==> config.mk <==
export PLATFORM = asap7
export DESIGN_NAME = box_plotter
export DESIGN_NICKNAME = d
export VERILOG_FILES = /design/src/rtl/game_pkg.sv /design/src/rtl/rr_arbiter2.sv /design/src/rtl/box_plotter.sv
export SDC_FILE = /design/constraint.sdc
export NUM_CORES = 1
export LEC_CHECK = 0
export BUFFER_PORTS_ARGS = -buffer_cell BUFx4_ASAP7_75t_R
export CAP_MARGIN = 20
export CORE_ASPECT_RATIO = 1.25
export CORE_MARGIN = 1
export CORE_UTILIZATION = 44
export CORNER = BC
export CTS_BUF_LIST = BUFx2_ASAP7_75t_R BUFx4_ASAP7_75t_R BUFx8_ASAP7_75t_R
export DETAILED_ROUTE_END_ITERATION = 8
export GPL_ROUTABILITY_DRIVEN = 0
export PLACE_DENSITY = 0.69
export SLEW_MARGIN = 30
export SYNTH_ARGS = -nofsm -noshare
export SYNTH_HDL_FRONTEND = slang
export SYNTH_SLANG_ARGS = --single-unit
==> constraint.sdc <==
# times in ps, capacitances in fF
create_clock -name clk -period 410 [get_ports clk]
set_input_delay 82 -clock clk [delete_from_list [all_inputs] [get_ports clk]]
set_output_delay 82 -clock clk [all_outputs]
set_load 1 [all_outputs]
==> src/rtl/game_pkg.sv <==
// -----------------------------------------------------------------------------
// game_pkg
// Shared definitions for the race game drawing path: screen geometry, the
// coordinate and colour widths of the 160x120 VGA adapter, the colour
// constants, and the state encoding of the box plotter FSM.
// No ports (package).
// -----------------------------------------------------------------------------
package game_pkg;

    localparam int SCREEN_W = 160;
    localparam int SCREEN_H = 120;

    localparam int X_W      = 8;
    localparam int Y_W      = 7;
    localparam int COLOUR_W = 3;

    localparam logic [COLOUR_W-1:0] RED   = 3'b100;
    localparam logic [COLOUR_W-1:0] BLUE  = 3'b001;
    localparam logic [COLOUR_W-1:0] BLACK = 3'b000;

    typedef enum logic [1:0] {
        IDLE = 2'd0,
        DRAW = 2'd1,
        DONE = 2'd2
    } plot_state_t;

endpackage

==> src/rtl/rr_arbiter2.sv <==
// -----------------------------------------------------------------------------
// rr_arbiter2
// Two-way round-robin arbiter. The grant is combinational from the request
// lines; the fairness history (last_grant) only advances when the consumer
// actually takes the grant, so a grant offered while the consumer is busy
// does not disturb the rotation.
//
// Ports:
//   clk     in   system clock
//   resetn  in   synchronous active-low reset (last_grant -> 1)
//   req     in   [1:0] request lines, bit i = player i
//   accept  in   consumer takes the current grant this cycle
//   grant   out  [1:0] one-hot grant (all zero when nobody requests)
// -----------------------------------------------------------------------------
module rr_arbiter2 (
    input  logic       clk,
    input  logic       resetn,
    input  logic [1:0] req,
    input  logic       accept,
    output logic [1:0] grant
);

    // Index of the player granted most recently. Resetting to 1 means
    // player 0 wins the very first tie.
    logic last_grant;

    always_comb begin
        grant = 2'b00;
        if (req[0] && req[1]) begin
            // Tie: hand the grant to whoever did not get it last time.
            grant = last_grant ? 2'b01 : 2'b10;
        end else begin
            grant = req;
        end
    end

    always_ff @(posedge clk) begin
        if (!resetn) begin
            last_grant <= 1'b1;
        end else if (accept && (grant != 2'b00)) begin
            last_grant <= grant[1];
        end
    end

endmodule

==> src/rtl/box_plotter.sv <==
// -----------------------------------------------------------------------------
// box_plotter
// Drawing stage between the two per-player race FSMs and the 160x120 VGA
// adapter. Takes box requests from two players, picks one round-robin, and
// rasterises a BOX_W x BOX_H box at one pixel per cycle. Only one box is on
// the pixel port at a time. Pixels falling off the right or bottom edge of
// the screen are suppressed but still take their cycle.
//
// Build option: BOX_PLOTTER_OUTLINE_EN
//   defined   -> only the border pixels of the box are plotted
//   undefined -> solid fill
//
// Parameters:
//   BOX_W  box width  in pixels (1..16)
//   BOX_H  box height in pixels (1..16)
//
// Ports:
//   clk, resetn                 clock, synchronous active-low reset
//   p0_req/x/y/colour, p0_ack   player 0 request channel
//   p1_req/x/y/colour, p1_ack   player 1 request channel
//   vga_x, vga_y, vga_colour    pixel to the adapter
//   vga_plot                    adapter write enable
//   busy                        high in any state other than IDLE
//   done                        one-cycle pulse when a box finishes
//   dbg_state                   current FSM state (plot_state_t encoding)
//
// Request handshake: pN_req is a level that the player holds, together with
// stable x/y/colour, until it sees pN_ack. pN_ack is a one-cycle pulse on the
// cycle after the request was captured; the captured coordinates are private
// to this block from then on, so the player may change them or drop req.
// A req still high after its ack counts as a new request.
//
// All outputs are registered: the output process computes the value each
// output will carry after the coming clock edge.
// -----------------------------------------------------------------------------
module box_plotter
    import game_pkg::*;
#(
    parameter int BOX_W = 4,
    parameter int BOX_H = 4
) (
    input  logic                clk,
    input  logic                resetn,
    input  logic                p0_req,
    input  logic [X_W-1:0]      p0_x,
    input  logic [Y_W-1:0]      p0_y,
    input  logic [COLOUR_W-1:0] p0_colour,
    output logic                p0_ack,
    input  logic                p1_req,
    input  logic [X_W-1:0]      p1_x,
    input  logic [Y_W-1:0]      p1_y,
    input  logic [COLOUR_W-1:0] p1_colour,
    output logic                p1_ack,
    output logic [X_W-1:0]      vga_x,
    output logic [Y_W-1:0]      vga_y,
    output logic [COLOUR_W-1:0] vga_colour,
    output logic                vga_plot,
    output logic                busy,
    output logic                done,
    output logic [1:0]          dbg_state
);

    // Offsets are always 4 bits wide so BOX_W/BOX_H = 1 still elaborate.
    localparam logic [3:0] DX_LAST = 4'(BOX_W - 1);
    localparam logic [3:0] DY_LAST = 4'(BOX_H - 1);

    localparam logic [X_W:0] X_MAX = (X_W + 1)'(SCREEN_W - 1);
    localparam logic [Y_W:0] Y_MAX = (Y_W + 1)'(SCREEN_H - 1);

    plot_state_t state, state_next;

    logic [X_W-1:0]      bx;
    logic [Y_W-1:0]      by;
    logic [COLOUR_W-1:0] bc;
    logic [3:0]          dx;
    logic [3:0]          dy;

    logic [1:0] grant;
    logic       accept;
    logic       last_px;

    // One bit wider than the coordinate so the off-screen test sees the carry.
    logic [X_W:0] sum_x;
    logic [Y_W:0] sum_y;
    logic         in_screen;
    logic         on_border;

    // Next-cycle output values.
    logic                p0_ack_n, p1_ack_n;
    logic [X_W-1:0]      vga_x_n;
    logic [Y_W-1:0]      vga_y_n;
    logic [COLOUR_W-1:0] vga_colour_n;
    logic                vga_plot_n, busy_n, done_n;

    // -------------------------------------------------------------------------
    // Arbitration
    // -------------------------------------------------------------------------
    rr_arbiter2 u_arb (
        .clk    (clk),
        .resetn (resetn),
        .req    ({p1_req, p0_req}),
        .accept (accept),
        .grant  (grant)
    );

    assign accept = (state == IDLE) && (grant != 2'b00);

    // -------------------------------------------------------------------------
    // Raster position and clipping
    // -------------------------------------------------------------------------
    assign last_px   = (dx == DX_LAST) && (dy == DY_LAST);
    assign sum_x     = {1'b0, bx} + {{(X_W - 3){1'b0}}, dx};
    assign sum_y     = {1'b0, by} + {{(Y_W - 3){1'b0}}, dy};
    assign in_screen = (sum_x <= X_MAX) && (sum_y <= Y_MAX);

`ifdef BOX_PLOTTER_OUTLINE_EN
    assign on_border = (dx == 4'd0) || (dx == DX_LAST) ||
                       (dy == 4'd0) || (dy == DY_LAST);
`else
    assign on_border = 1'b1;
`endif

    // -------------------------------------------------------------------------
    // FSM: state register
    // -------------------------------------------------------------------------
    always_ff @(posedge clk) begin
        if (!resetn) begin
            state <= IDLE;
        end else begin
            state <= state_next;
        end
    end

    // -------------------------------------------------------------------------
    // FSM: next state
    // -------------------------------------------------------------------------
    always_comb begin
        state_next = state;
        case (state)
            IDLE:    if (accept)  state_next = DRAW;
            DRAW:    if (last_px) state_next = DONE;
            DONE:    state_next = IDLE;
            default: state_next = IDLE;
        endcase
    end

    // -------------------------------------------------------------------------
    // FSM: outputs (values presented after the coming edge)
    // -------------------------------------------------------------------------
    always_comb begin
        p0_ack_n     = 1'b0;
        p1_ack_n     = 1'b0;
        vga_x_n      = '0;
        vga_y_n      = '0;
        vga_colour_n = '0;
        vga_plot_n   = 1'b0;
        busy_n       = 1'b0;
        done_n       = 1'b0;
        case (state)
            IDLE: begin
                p0_ack_n = accept && grant[0];
                p1_ack_n = accept && grant[1];
                busy_n   = accept;
            end
            DRAW: begin
                vga_x_n      = sum_x[X_W-1:0];
                vga_y_n      = sum_y[Y_W-1:0];
                vga_colour_n = bc;
                vga_plot_n   = in_screen && on_border;
                busy_n       = 1'b1;
            end
            DONE: begin
                // busy stays high through the done cycle; it drops one edge
                // later, on the first IDLE edge.
                done_n = 1'b1;
                busy_n = 1'b1;
            end
            default: ;
        endcase
    end

    always_ff @(posedge clk) begin
        if (!resetn) begin
            p0_ack     <= 1'b0;
            p1_ack     <= 1'b0;
            vga_x      <= '0;
            vga_y      <= '0;
            vga_colour <= '0;
            vga_plot   <= 1'b0;
            busy       <= 1'b0;
            done       <= 1'b0;
        end else begin
            p0_ack     <= p0_ack_n;
            p1_ack     <= p1_ack_n;
            vga_x      <= vga_x_n;
            vga_y      <= vga_y_n;
            vga_colour <= vga_colour_n;
            vga_plot   <= vga_plot_n;
            busy       <= busy_n;
            done       <= done_n;
        end
    end

    assign dbg_state = state;

    // -------------------------------------------------------------------------
    // Box registers and raster counters
    // -------------------------------------------------------------------------
    always_ff @(posedge clk) begin
        if (!resetn) begin
            bx <= '0;
            by <= '0;
            bc <= '0;
            dx <= '0;
            dy <= '0;
        end else if (accept) begin
            bx <= grant[1] ? p1_x      : p0_x;
            by <= grant[1] ? p1_y      : p0_y;
            bc <= grant[1] ? p1_colour : p0_colour;
            dx <= '0;
            dy <= '0;
        end else if (state == DRAW) begin
            if (dx == DX_LAST) begin
                dx <= '0;
                dy <= dy + 4'd1;
            end else begin
                dx <= dx + 4'd1;
            end
        end
    end

endmodule

Word level (Yosys, flattened, before mapping)
Index checks and enable logic that the tools add are counted.
{"block": "op_classes", "order_cmp": 2, "muxes": 11, "eq_ne": 6, "reduce_logical": 15, "bitwise": 1, "n_addsub": 4}
{"op": "adder 8 x 4 -> 9 bit", "count": 1}
{"op": "<= comparator 9 x 8 -> 1 bit, second input constant", "count": 1}
{"op": "adder 4 x 1 -> 4 bit, second input constant", "count": 2}
{"op": "adder 7 x 4 -> 8 bit", "count": 1}
{"op": "equality test 4 x 2 -> 1 bit, second input constant", "count": 2}
{"op": "<= comparator 8 x 7 -> 1 bit, second input constant", "count": 1}
{"op": "two-way mux 2 bit", "count": 4}
{"op": "two-way mux 8 bit", "count": 1}
{"op": "AND reduction 2 bit", "count": 4}
{"op": "logical AND 1 bit", "count": 7}
{"op": "two-way mux 7 bit", "count": 1}
{"op": "two-way mux 4 bit", "count": 1}
{"op": "inequality test 2 bit, second input constant", "count": 2}
{"op": "one-hot mux 2 bit (2 select lines)", "count": 1}
{"op": "OR reduction 2 bit", "count": 2}
{"op": "two-way mux 3 bit", "count": 1}
{"op": "equality test 2 x 1 -> 1 bit, second input constant", "count": 1}
{"op": "equality test 2 bit, second input constant", "count": 1}
{"op": "zero test 2 bit", "count": 1}
{"op": "one-hot mux 1 bit (2 select lines)", "count": 1}
{"op": "nonzero test 2 bit", "count": 1}
{"op": "two-way mux 1 bit", "count": 1}
{"op": "NOT 1 bit", "count": 1}
{"block": "totals", "regBits": 52, "out_inout_bits": 25, "elab_cells": 54}

Depth between registers and ports, before layout
Gate-level depths: netlist of the first run.
{"block": "depth", "depth_word": 6, "depth_mapped": 9, "mapped_depth_nobuf": 8}

Hierarchy
Synthesis of the first run repeated with hierarchy kept, for this count alone.
{"block": "unflattened", "cells_unflattened": 289, "hier_area_um2": 37.616}
{"mod": "box_plotter", "seq_area_each_um2": 14.872, "instances": 1, "area_per_inst_um2": 36.669, "cells_per_inst": 281}
{"mod": "rr_arbiter2", "seq_area_each_um2": 0.292, "instances": 1, "area_per_inst_um2": 0.948, "cells_per_inst": 8}

Least setup slack after synthesis of the first run
Ideal clock, no wire load.
{"block": "synth_timing", "kind": "flip-flop to flip-flop", "from": "register dy[0]", "to": "register vga_plot", "n_path_buf": 1, "slack_ps": 165.6, "stages_incl_launch_ff": 10, "setup_time_ps": 10.1, "arrival_time_ps": 234.3, "path_cell_list": "DFFHQNx1 > BUFx2 > NOR2x1 > FAx1 > FAx1 > XOR2x2 > XNOR2x2 > AO21x1 > OA22x2 > OA211x2"}
{"block": "synth_between", "elab_chain_len": 3}
{"item": "from (decl)", "line": "box_plotter.sv:76", "rtl": "logic [3:0] dy;"}
{"item": "from (signal assigned)", "line": "box_plotter.sv:225", "rtl": "dy <= dy + 4'd1;"}
{"item": "adder 7 x 4 -> 8 bit", "line": "box_plotter.sv:113", "rtl": "assign sum_y = {1'b0, by} + {{(Y_W - 3){1'b0}}, dy};"}
{"item": "<= comparator 8 x 7 -> 1 bit", "line": "box_plotter.sv:114", "rtl": "assign in_screen = (sum_x <= X_MAX) && (sum_y <= Y_MAX);"}
{"item": "logical AND 1 bit", "line": "box_plotter.sv:114"}
{"item": "to (signal assigned)", "line": "box_plotter.sv:198", "rtl": "vga_plot <= vga_plot_n;"}
{"item": "to (decl)", "line": "box_plotter.sv:57", "rtl": "output logic vga_plot,"}
Every way passes these cells.
A chain may end at the register's enable or synchronous reset.

Worst setup path in the final report of the first run
Same ends and word-level chain as after synthesis.

==> reports/metrics.cfg, run 1 <==
[worst_setup_path]
crit_required_ps = 451
cp.arrival_ps = 295
crit_start = dy[0]$_SDFFE_PP0P_
critPathLaunchType = register
worstPathMaxFanout = 7
r2r-start = dy[0]$_SDFFE_PP0P_
cp-end-kind = register
crit_type = reg -> reg

[timing]
hold_viol_final = 0
rsz0062_at_grt = false
slew_headroom = 0.787
setup_tns_ps = 0
finalCritPeriodShare = 0.620
max_freq_mhz = 3940
worstMarginPinSlew_ps = 68.2
finClkSkew_ps = 4.32
maxSlewViolCount = 0
setup_viol = 0
fin_crit_ps = 254

[flow_run]
drv_cap = 0

[synth]
synth.distinct_cells = 29
ys_seq_area_frac = 0.447
synth_top_area_cell = DFFHQNx1
syn_inst = 248
synth_top_area_share = 0.447
ys_warn_count = 1
syn-cell-area_um2 = 33.9
synthTopCellsByArea = DFFHQNx1 (45%), AO22x1 (7.7%), INVx1 (5.7%), NOR2x1 (5.2%), AND2x2 (3.9%)
synth_seq_cells = 52
syn_avg_cell_area_um2 = 0.137
synth_nets = 292

[min_path]
hp-start = bc[2]$_SDFFE_PN0P_
min_path_type = reg -> reg

[grt]
grt_max_degree = 23
grt_pass1_wl_um = 939
grt_pass1_vias = 2191
overflow = 0
grtUsageTotal = 0.0633

[clock_network]
cts_max_level = 2
cts_tree = done
cts_resized = 0
root_buffer = BUFx2
clock_sinks = 52
hold_buffers = 0
clkTransAtPathRegs_ps = 34
cts_setup_buffers = 0
clk_latency_ps = 42
cts_buffers = 5
cts.path.max_buffers = 2

[detailed_routing]
drc = 0
viasPerCell = 5.72
postRouteWirelength_um = 570
drt_iter0_drc = 28
wl_per_cell_um = 1.49
ant_nets = 0
firstDrtPassIters = 3
num_vias = 2190

[pwr]
powerDensity_nw_per_um2 = 8410
p_total_uw = 357
p_leak_uw = 0.0254
ir_drop_mv = 2.29

[die]
row_count = 36
initial_core_util = 0.448
io_pins = 65
core_um2 = 75.6
chipHeight_um = 11.8
die-area_um2 = 116
die_x_um = 9.85

[layout]
antenna_cells = 0
nets = 354
layout-drive-gt1-share = 0.418
layout-area-overhead-vs-synth_pct = 25.2
layout_commonest_cell = BUFx4
final_cells = 383
layout_common_cells = BUFx4 (64), DFFHQNx1 (52), INVx1 (44)

[placement]
hpwl_um = 450
numPortBuffers = 64
place_inst = 375

[status]
status = finished, final reports clean

-- registers in the layout, summed over array words and instances, names as in the netlist, 3 cells and up --
register and cells:
bc 3, bx 8, by 7, dx 4
dy 4, vga_colour 3, vga_x 8, vga_y 7
-- synthesized netlist by cell type --
library cell / number
BUFx2: 9
AO22x1: 20
FAx1: 4
AND4x1: 1
AND2x2: 15
OAI21x1: 2
OR3x1: 5
AOI211x1: 1
DFFHQNx1: 52
XOR2x2: 8
OA211x2: 4
MAJx2: 4
OR2x2: 2
NOR2x1: 20
AND5x1: 1
OR5x1: 1
AND3x1: 10
AO221x1: 1
INVx4: 1
NAND2x1: 8
NOR3x1: 1
OA21x2: 12
INVx1: 44
AO21x1: 7
OA22x2: 3
XNOR2x2: 5
OR4x1: 3
AO222x2: 3
AND2x4: 1
-- metrics by stage --
| step | cell area, um2 | setup slack, ps | hold slack, ps | utilization |
|---|---|---|---|---|
| finish | 42.4 | 156 | 40.1 | 0.562 |
| global route | 42.4 | 149 | 41.7 | 0.562 |
| CTS | 42.4 | 155 | 40.4 | 0.562 |
| detailed placement | 41.9 | 154 | 38.3 | 0.554 |
| global placement | 41.9 | 157 | 38.4 | 0.554 |
| floorplan | 33.9 | 166 | 37.5 | - |
-- kinds of logic (layout without fill, tap and decap cells) --
| logic type | Yosys count | after routing | synth area share |
|---|---|---|---|
| compound gates | 53 | 53 | 0.190 |
| simple gates | 68 | 68 | 0.183 |
| buf+inv | 54 | 117 | 0.0787 |
| xor+xnor | 13 | 13 | 0.0615 |
| flops | 52 | 52 | 0.447 |
| fa+ha+maj | 8 | 8 | 0.0396 |
-- power by group --
part	internal [uW]	switching, uW	leakage (uW)	total, uW
combinational	37.7	23.6	0.0166	61.3
clock	22.1	60.0	0.000342	82.1
sequential	203	10.2	0.00847	214
total	263	93.7	0.0254	357
-- worst max-delay path, stage by stage (launching register included) --
cell      delay (ps)
DFFHQNx1          60
NOR2x1            19
FAx1              37
FAx1              25
XOR2x2            30
XNOR2x2           26
AO21x1            16
OA22x2            18
OA211x2           21
-- cell type report --
cell class              count  area, um2
inverters                  45       2.01
multi-input cells         142       16.1
repair buffers             64       6.53
fillers                   415       33.1
well taps                  72       2.10
clock buffers               6      0.437
flip-flops and latches     52       15.2
clock inverters             2      0.131
-- path summary, 6_finish.rpt --
path	end	slack, ps	cells past startpoint
worst max-delay path	vga_plot$_SDFF_PN0_	156	8
worst min-delay path	vga_colour[2]$_SDFF_PN0_	40	1
worst max register to register	vga_plot$_SDFF_PN0_	156	8
worst min register to register	vga_colour[2]$_SDFF_PN0_	40	1
-- per-layer routing --
| layer | track usage | routed length [um] | vias to the layer above |
|---|---|---|---|
| M2 | 0.124 | 213 | 1115 |
| M5 | 0.0373 | 46 | 0 |
| M6 | 0 | 0 | 0 |
| M4 | 0.0229 | 43 | 43 |
| M1 | - | - | 931 |
| M7 | 0 | 0 | - |
| M3 | 0.128 | 266 | 101 |
Note: power is estimated with default switching activity, not from simulation.
==> run 2: changes to the inputs <==
--- a/config.mk
+++ b/config.mk
@@ -14,7 +14,7 @@
 export CTS_BUF_LIST = BUFx2_ASAP7_75t_R BUFx4_ASAP7_75t_R BUFx8_ASAP7_75t_R
 export DETAILED_ROUTE_END_ITERATION = 8
 export GPL_ROUTABILITY_DRIVEN = 0
-export PLACE_DENSITY = 0.69
+export PLACE_DENSITY = 0.71
 export SLEW_MARGIN = 30
 export SYNTH_ARGS = -nofsm -noshare
 export SYNTH_HDL_FRONTEND = slang
==> constraint.sdc (replaced) <==
# times in ps, capacitances in fF
create_clock -name clk -period 226 [get_ports clk]
set_input_delay 45.2 -clock clk [delete_from_list [all_inputs] [get_ports clk]]
set_output_delay 45.2 -clock clk [all_outputs]
set_load 1 [all_outputs]
==> run 2 against run 1 <==
  * Setup slack worse by 150 ps
  * Register-to-register slack got worse by 150 ps
  * Clock power rose by 99%
  * Combinational power is 91% higher
  * Cell area up 2.4%
  * Total power rose by 87%
==> reports/metrics.cfg, run 2 (same netlist as run 1, synthesis figures left out) <==
[clock_network]
cts.path.max_buffers = 2  ; unchanged
cts_max_level = 2  ; unchanged
cts_buffers = 5  ; unchanged
root_buffer = BUFx2
clk_latency_ps = 42  ; about the same
clock_sinks = 52  ; unchanged
cts_setup_buffers = 0  ; unchanged
clkTransAtPathRegs_ps = 33  ; about the same
cts_tree = done
hold_buffers = 0  ; unchanged
cts_resized = 0  ; unchanged

[worst_setup_path]
worstPathMaxFanout = 2  ; -5
slowest_delay_ps = 49  ; -11 ps
crit_required_ps = 271  ; -180 ps
crit_buf_inv = 0  ; unchanged
crit_type = reg -> reg
worstPathCellList = NOR2x2, FAx1, FAx1, XOR2x2, XNOR2x2, AO21x1, OA22x2, OA211x2
cp.arrival_ps = 261  ; -34 ps
cp-end-kind = register
worstRegToRegCells = 8  ; unchanged
cp_common_cell = FAx1
rr_endpoint = vga_plot$_SDFF_PN0_
critPathLaunchType = register
crit_slowest_cell = DFFHQNx1
crit_family = compound AO/OA/AOI/OAI gates
r2r-start = dy[0]$_SDFFE_PP0P_
rrSetupSlack_ps = 10  ; -146 ps

[detailed_routing]
num_vias = 2244  ; +2.5%
postRouteWirelength_um = 602  ; +5.6%
drt_iter0_drc = 43  ; +54%
firstDrtPassIters = 3  ; unchanged
wl_m2_um = 215  ; +0.94%
ant_nets = 0  ; unchanged
m3_length_um = 302  ; +14%
dr_wl_m4_um = 35  ; -19%
drc = 0  ; unchanged
wl_per_cell_um = 1.53  ; +2.9%
viasPerCell = 5.71  ; -0.14%

[layout]
num-fill-cells = 417  ; +0.48%
regArea_um2 = 15.2  ; unchanged
layout-area-overhead-vs-synth_pct = 28.2
layout_commonest_cell = BUFx4
nets = 364  ; +2.8%
layout_common_cells = BUFx4 (64), DFFHQNx1 (52), INVx1 (44)
layout-drive-gt1-share = 0.439  ; +0.0212
antenna_cells = 0  ; unchanged
multi_input_area_um2 = 16.1  ; +0.36%
reg.largest.list = bx: 8 flops, vga_x: 8 flops
final_area_um2 = 43.5  ; +2.4%

[timing]
max_freq_mhz = 4630  ; +18%
fin_crit_ps = 216  ; -38.1 ps
setup_viol = 0  ; unchanged
finClkSkew_ps = 3.97  ; -0.348 ps
maxSlewViolCount = 0  ; unchanged
finalCritPeriodShare = 0.956  ; +0.336
hold_viol_final = 0  ; unchanged
worstMarginPinSlew_ps = 70.8  ; +2.61 ps
slew_headroom = 0.779  ; -0.00817
rsz0062_at_grt = false

[grt]
grt_pass1_vias = 2325  ; +6.1%
overflow = 0  ; unchanged
grt_pass1_wl_um = 978  ; +4.2%
grtUsageTotal = 0.0658  ; +0.00243
grt_max_degree = 23  ; unchanged

[pwr]
p_total_uw = 666  ; +87%
p_leak_uw = 0.0269  ; +5.8%
ir_drop_mv = 3.60  ; +57%
powerDensity_nw_per_um2 = 15300  ; +82%

[die]
die-area_um2 = 116  ; unchanged
row_count = 36  ; unchanged
chipHeight_um = 11.8  ; unchanged
initial_core_util = 0.448  ; unchanged
die_x_um = 9.85  ; unchanged
io_pins = 65  ; unchanged
core_um2 = 75.6  ; unchanged

[min_path]
hp-start = p1_x[4]
hold_depth = 2  ; +1
min_path_type = in -> reg
whs_endpoint = bx[4]$_SDFFE_PN0P_

[placement]
numPortBuffers = 64  ; unchanged
hpwl_um = 477  ; +6.2%
placed_cell_area_um2 = 42.8  ; +2.2%

[flow_run]
drv_cap = 0  ; unchanged

[status]
status = finished, final reports clean

## run 2: layout make-up
| class | instances | share of cell area |
|---|---|---|
| multi-input cells | 142 | 0.371 |
| well taps | 72 | 0.0483 |
| inverters | 45 | 0.0463 |
| repair buffers | 74 | 0.170 |
| clock inverters | 2 | 0.00268 |
| clock buffers | 6 | 0.0124 |
| flip-flops and latches | 52 | 0.349 |
## run 2: worst register-to-register path: stages, from the launching register on
cell and delay [ps]:
DFFHQNx1 49, NOR2x2 13, FAx1 28, FAx1 20, XOR2x2 29, XNOR2x2 25, AO21x1 16, OA22x2 18
OA211x2 21
## run 2: worst max-delay path by stage
stage | to | cells after the start | from | slack [ps]
floorplan | vga_plot$_SDFF_PN0_ | 9 | dy[0]$_SDFFE_PP0P_ | -11
global placement | vga_plot$_SDFF_PN0_ | 8 | dy[0]$_SDFFE_PP0P_ | 6
detailed placement | vga_plot$_SDFF_PN0_ | 8 | dy[0]$_SDFFE_PP0P_ | 5
CTS | vga_plot$_SDFF_PN0_ | 8 | by[0]$_SDFFE_PN0P_ | 9
global route | vga_plot$_SDFF_PN0_ | 8 | dy[1]$_SDFFE_PP0P_ | 3
finish | vga_plot$_SDFF_PN0_ | 8 | dy[0]$_SDFFE_PP0P_ | 10
## run 2: through the flow
step | std cells | setup TNS (ps) | utilization | hold slack (ps) | setup slack (ps)
2_1_floorplan | 248 | -10.5 | - | 37.5 | -10.5
3_3_place_gp | 385 | 0 | 0.566 | 38.2 | 6.13
3_5_place_dp | 385 | 0 | 0.566 | 38.3 | 5.21
4_1_cts | 393 | 0 | 0.575 | 18.1 | 9.38
5_1_grt | 393 | 0 | 0.575 | 16.2 | 3.26
6_report | 393 | 0 | 0.575 | 19.5 | 10.0
## run 2: power breakdown
part / switching [uW] / internal, uW / total [uW]
sequential: 17.4 / 369 / 387
combinational: 45.3 / 71.3 / 117
clock: 109 / 53.5 / 163
## run 2: layer usage
metal | share of wire | global-route usage
M7 | 0 | 0
M6 | 0 | 0
M5 | 0.080 | 0.0388
M4 | 0.058 | 0.0215
M3 | 0.50 | 0.139
M2 | 0.36 | 0.123
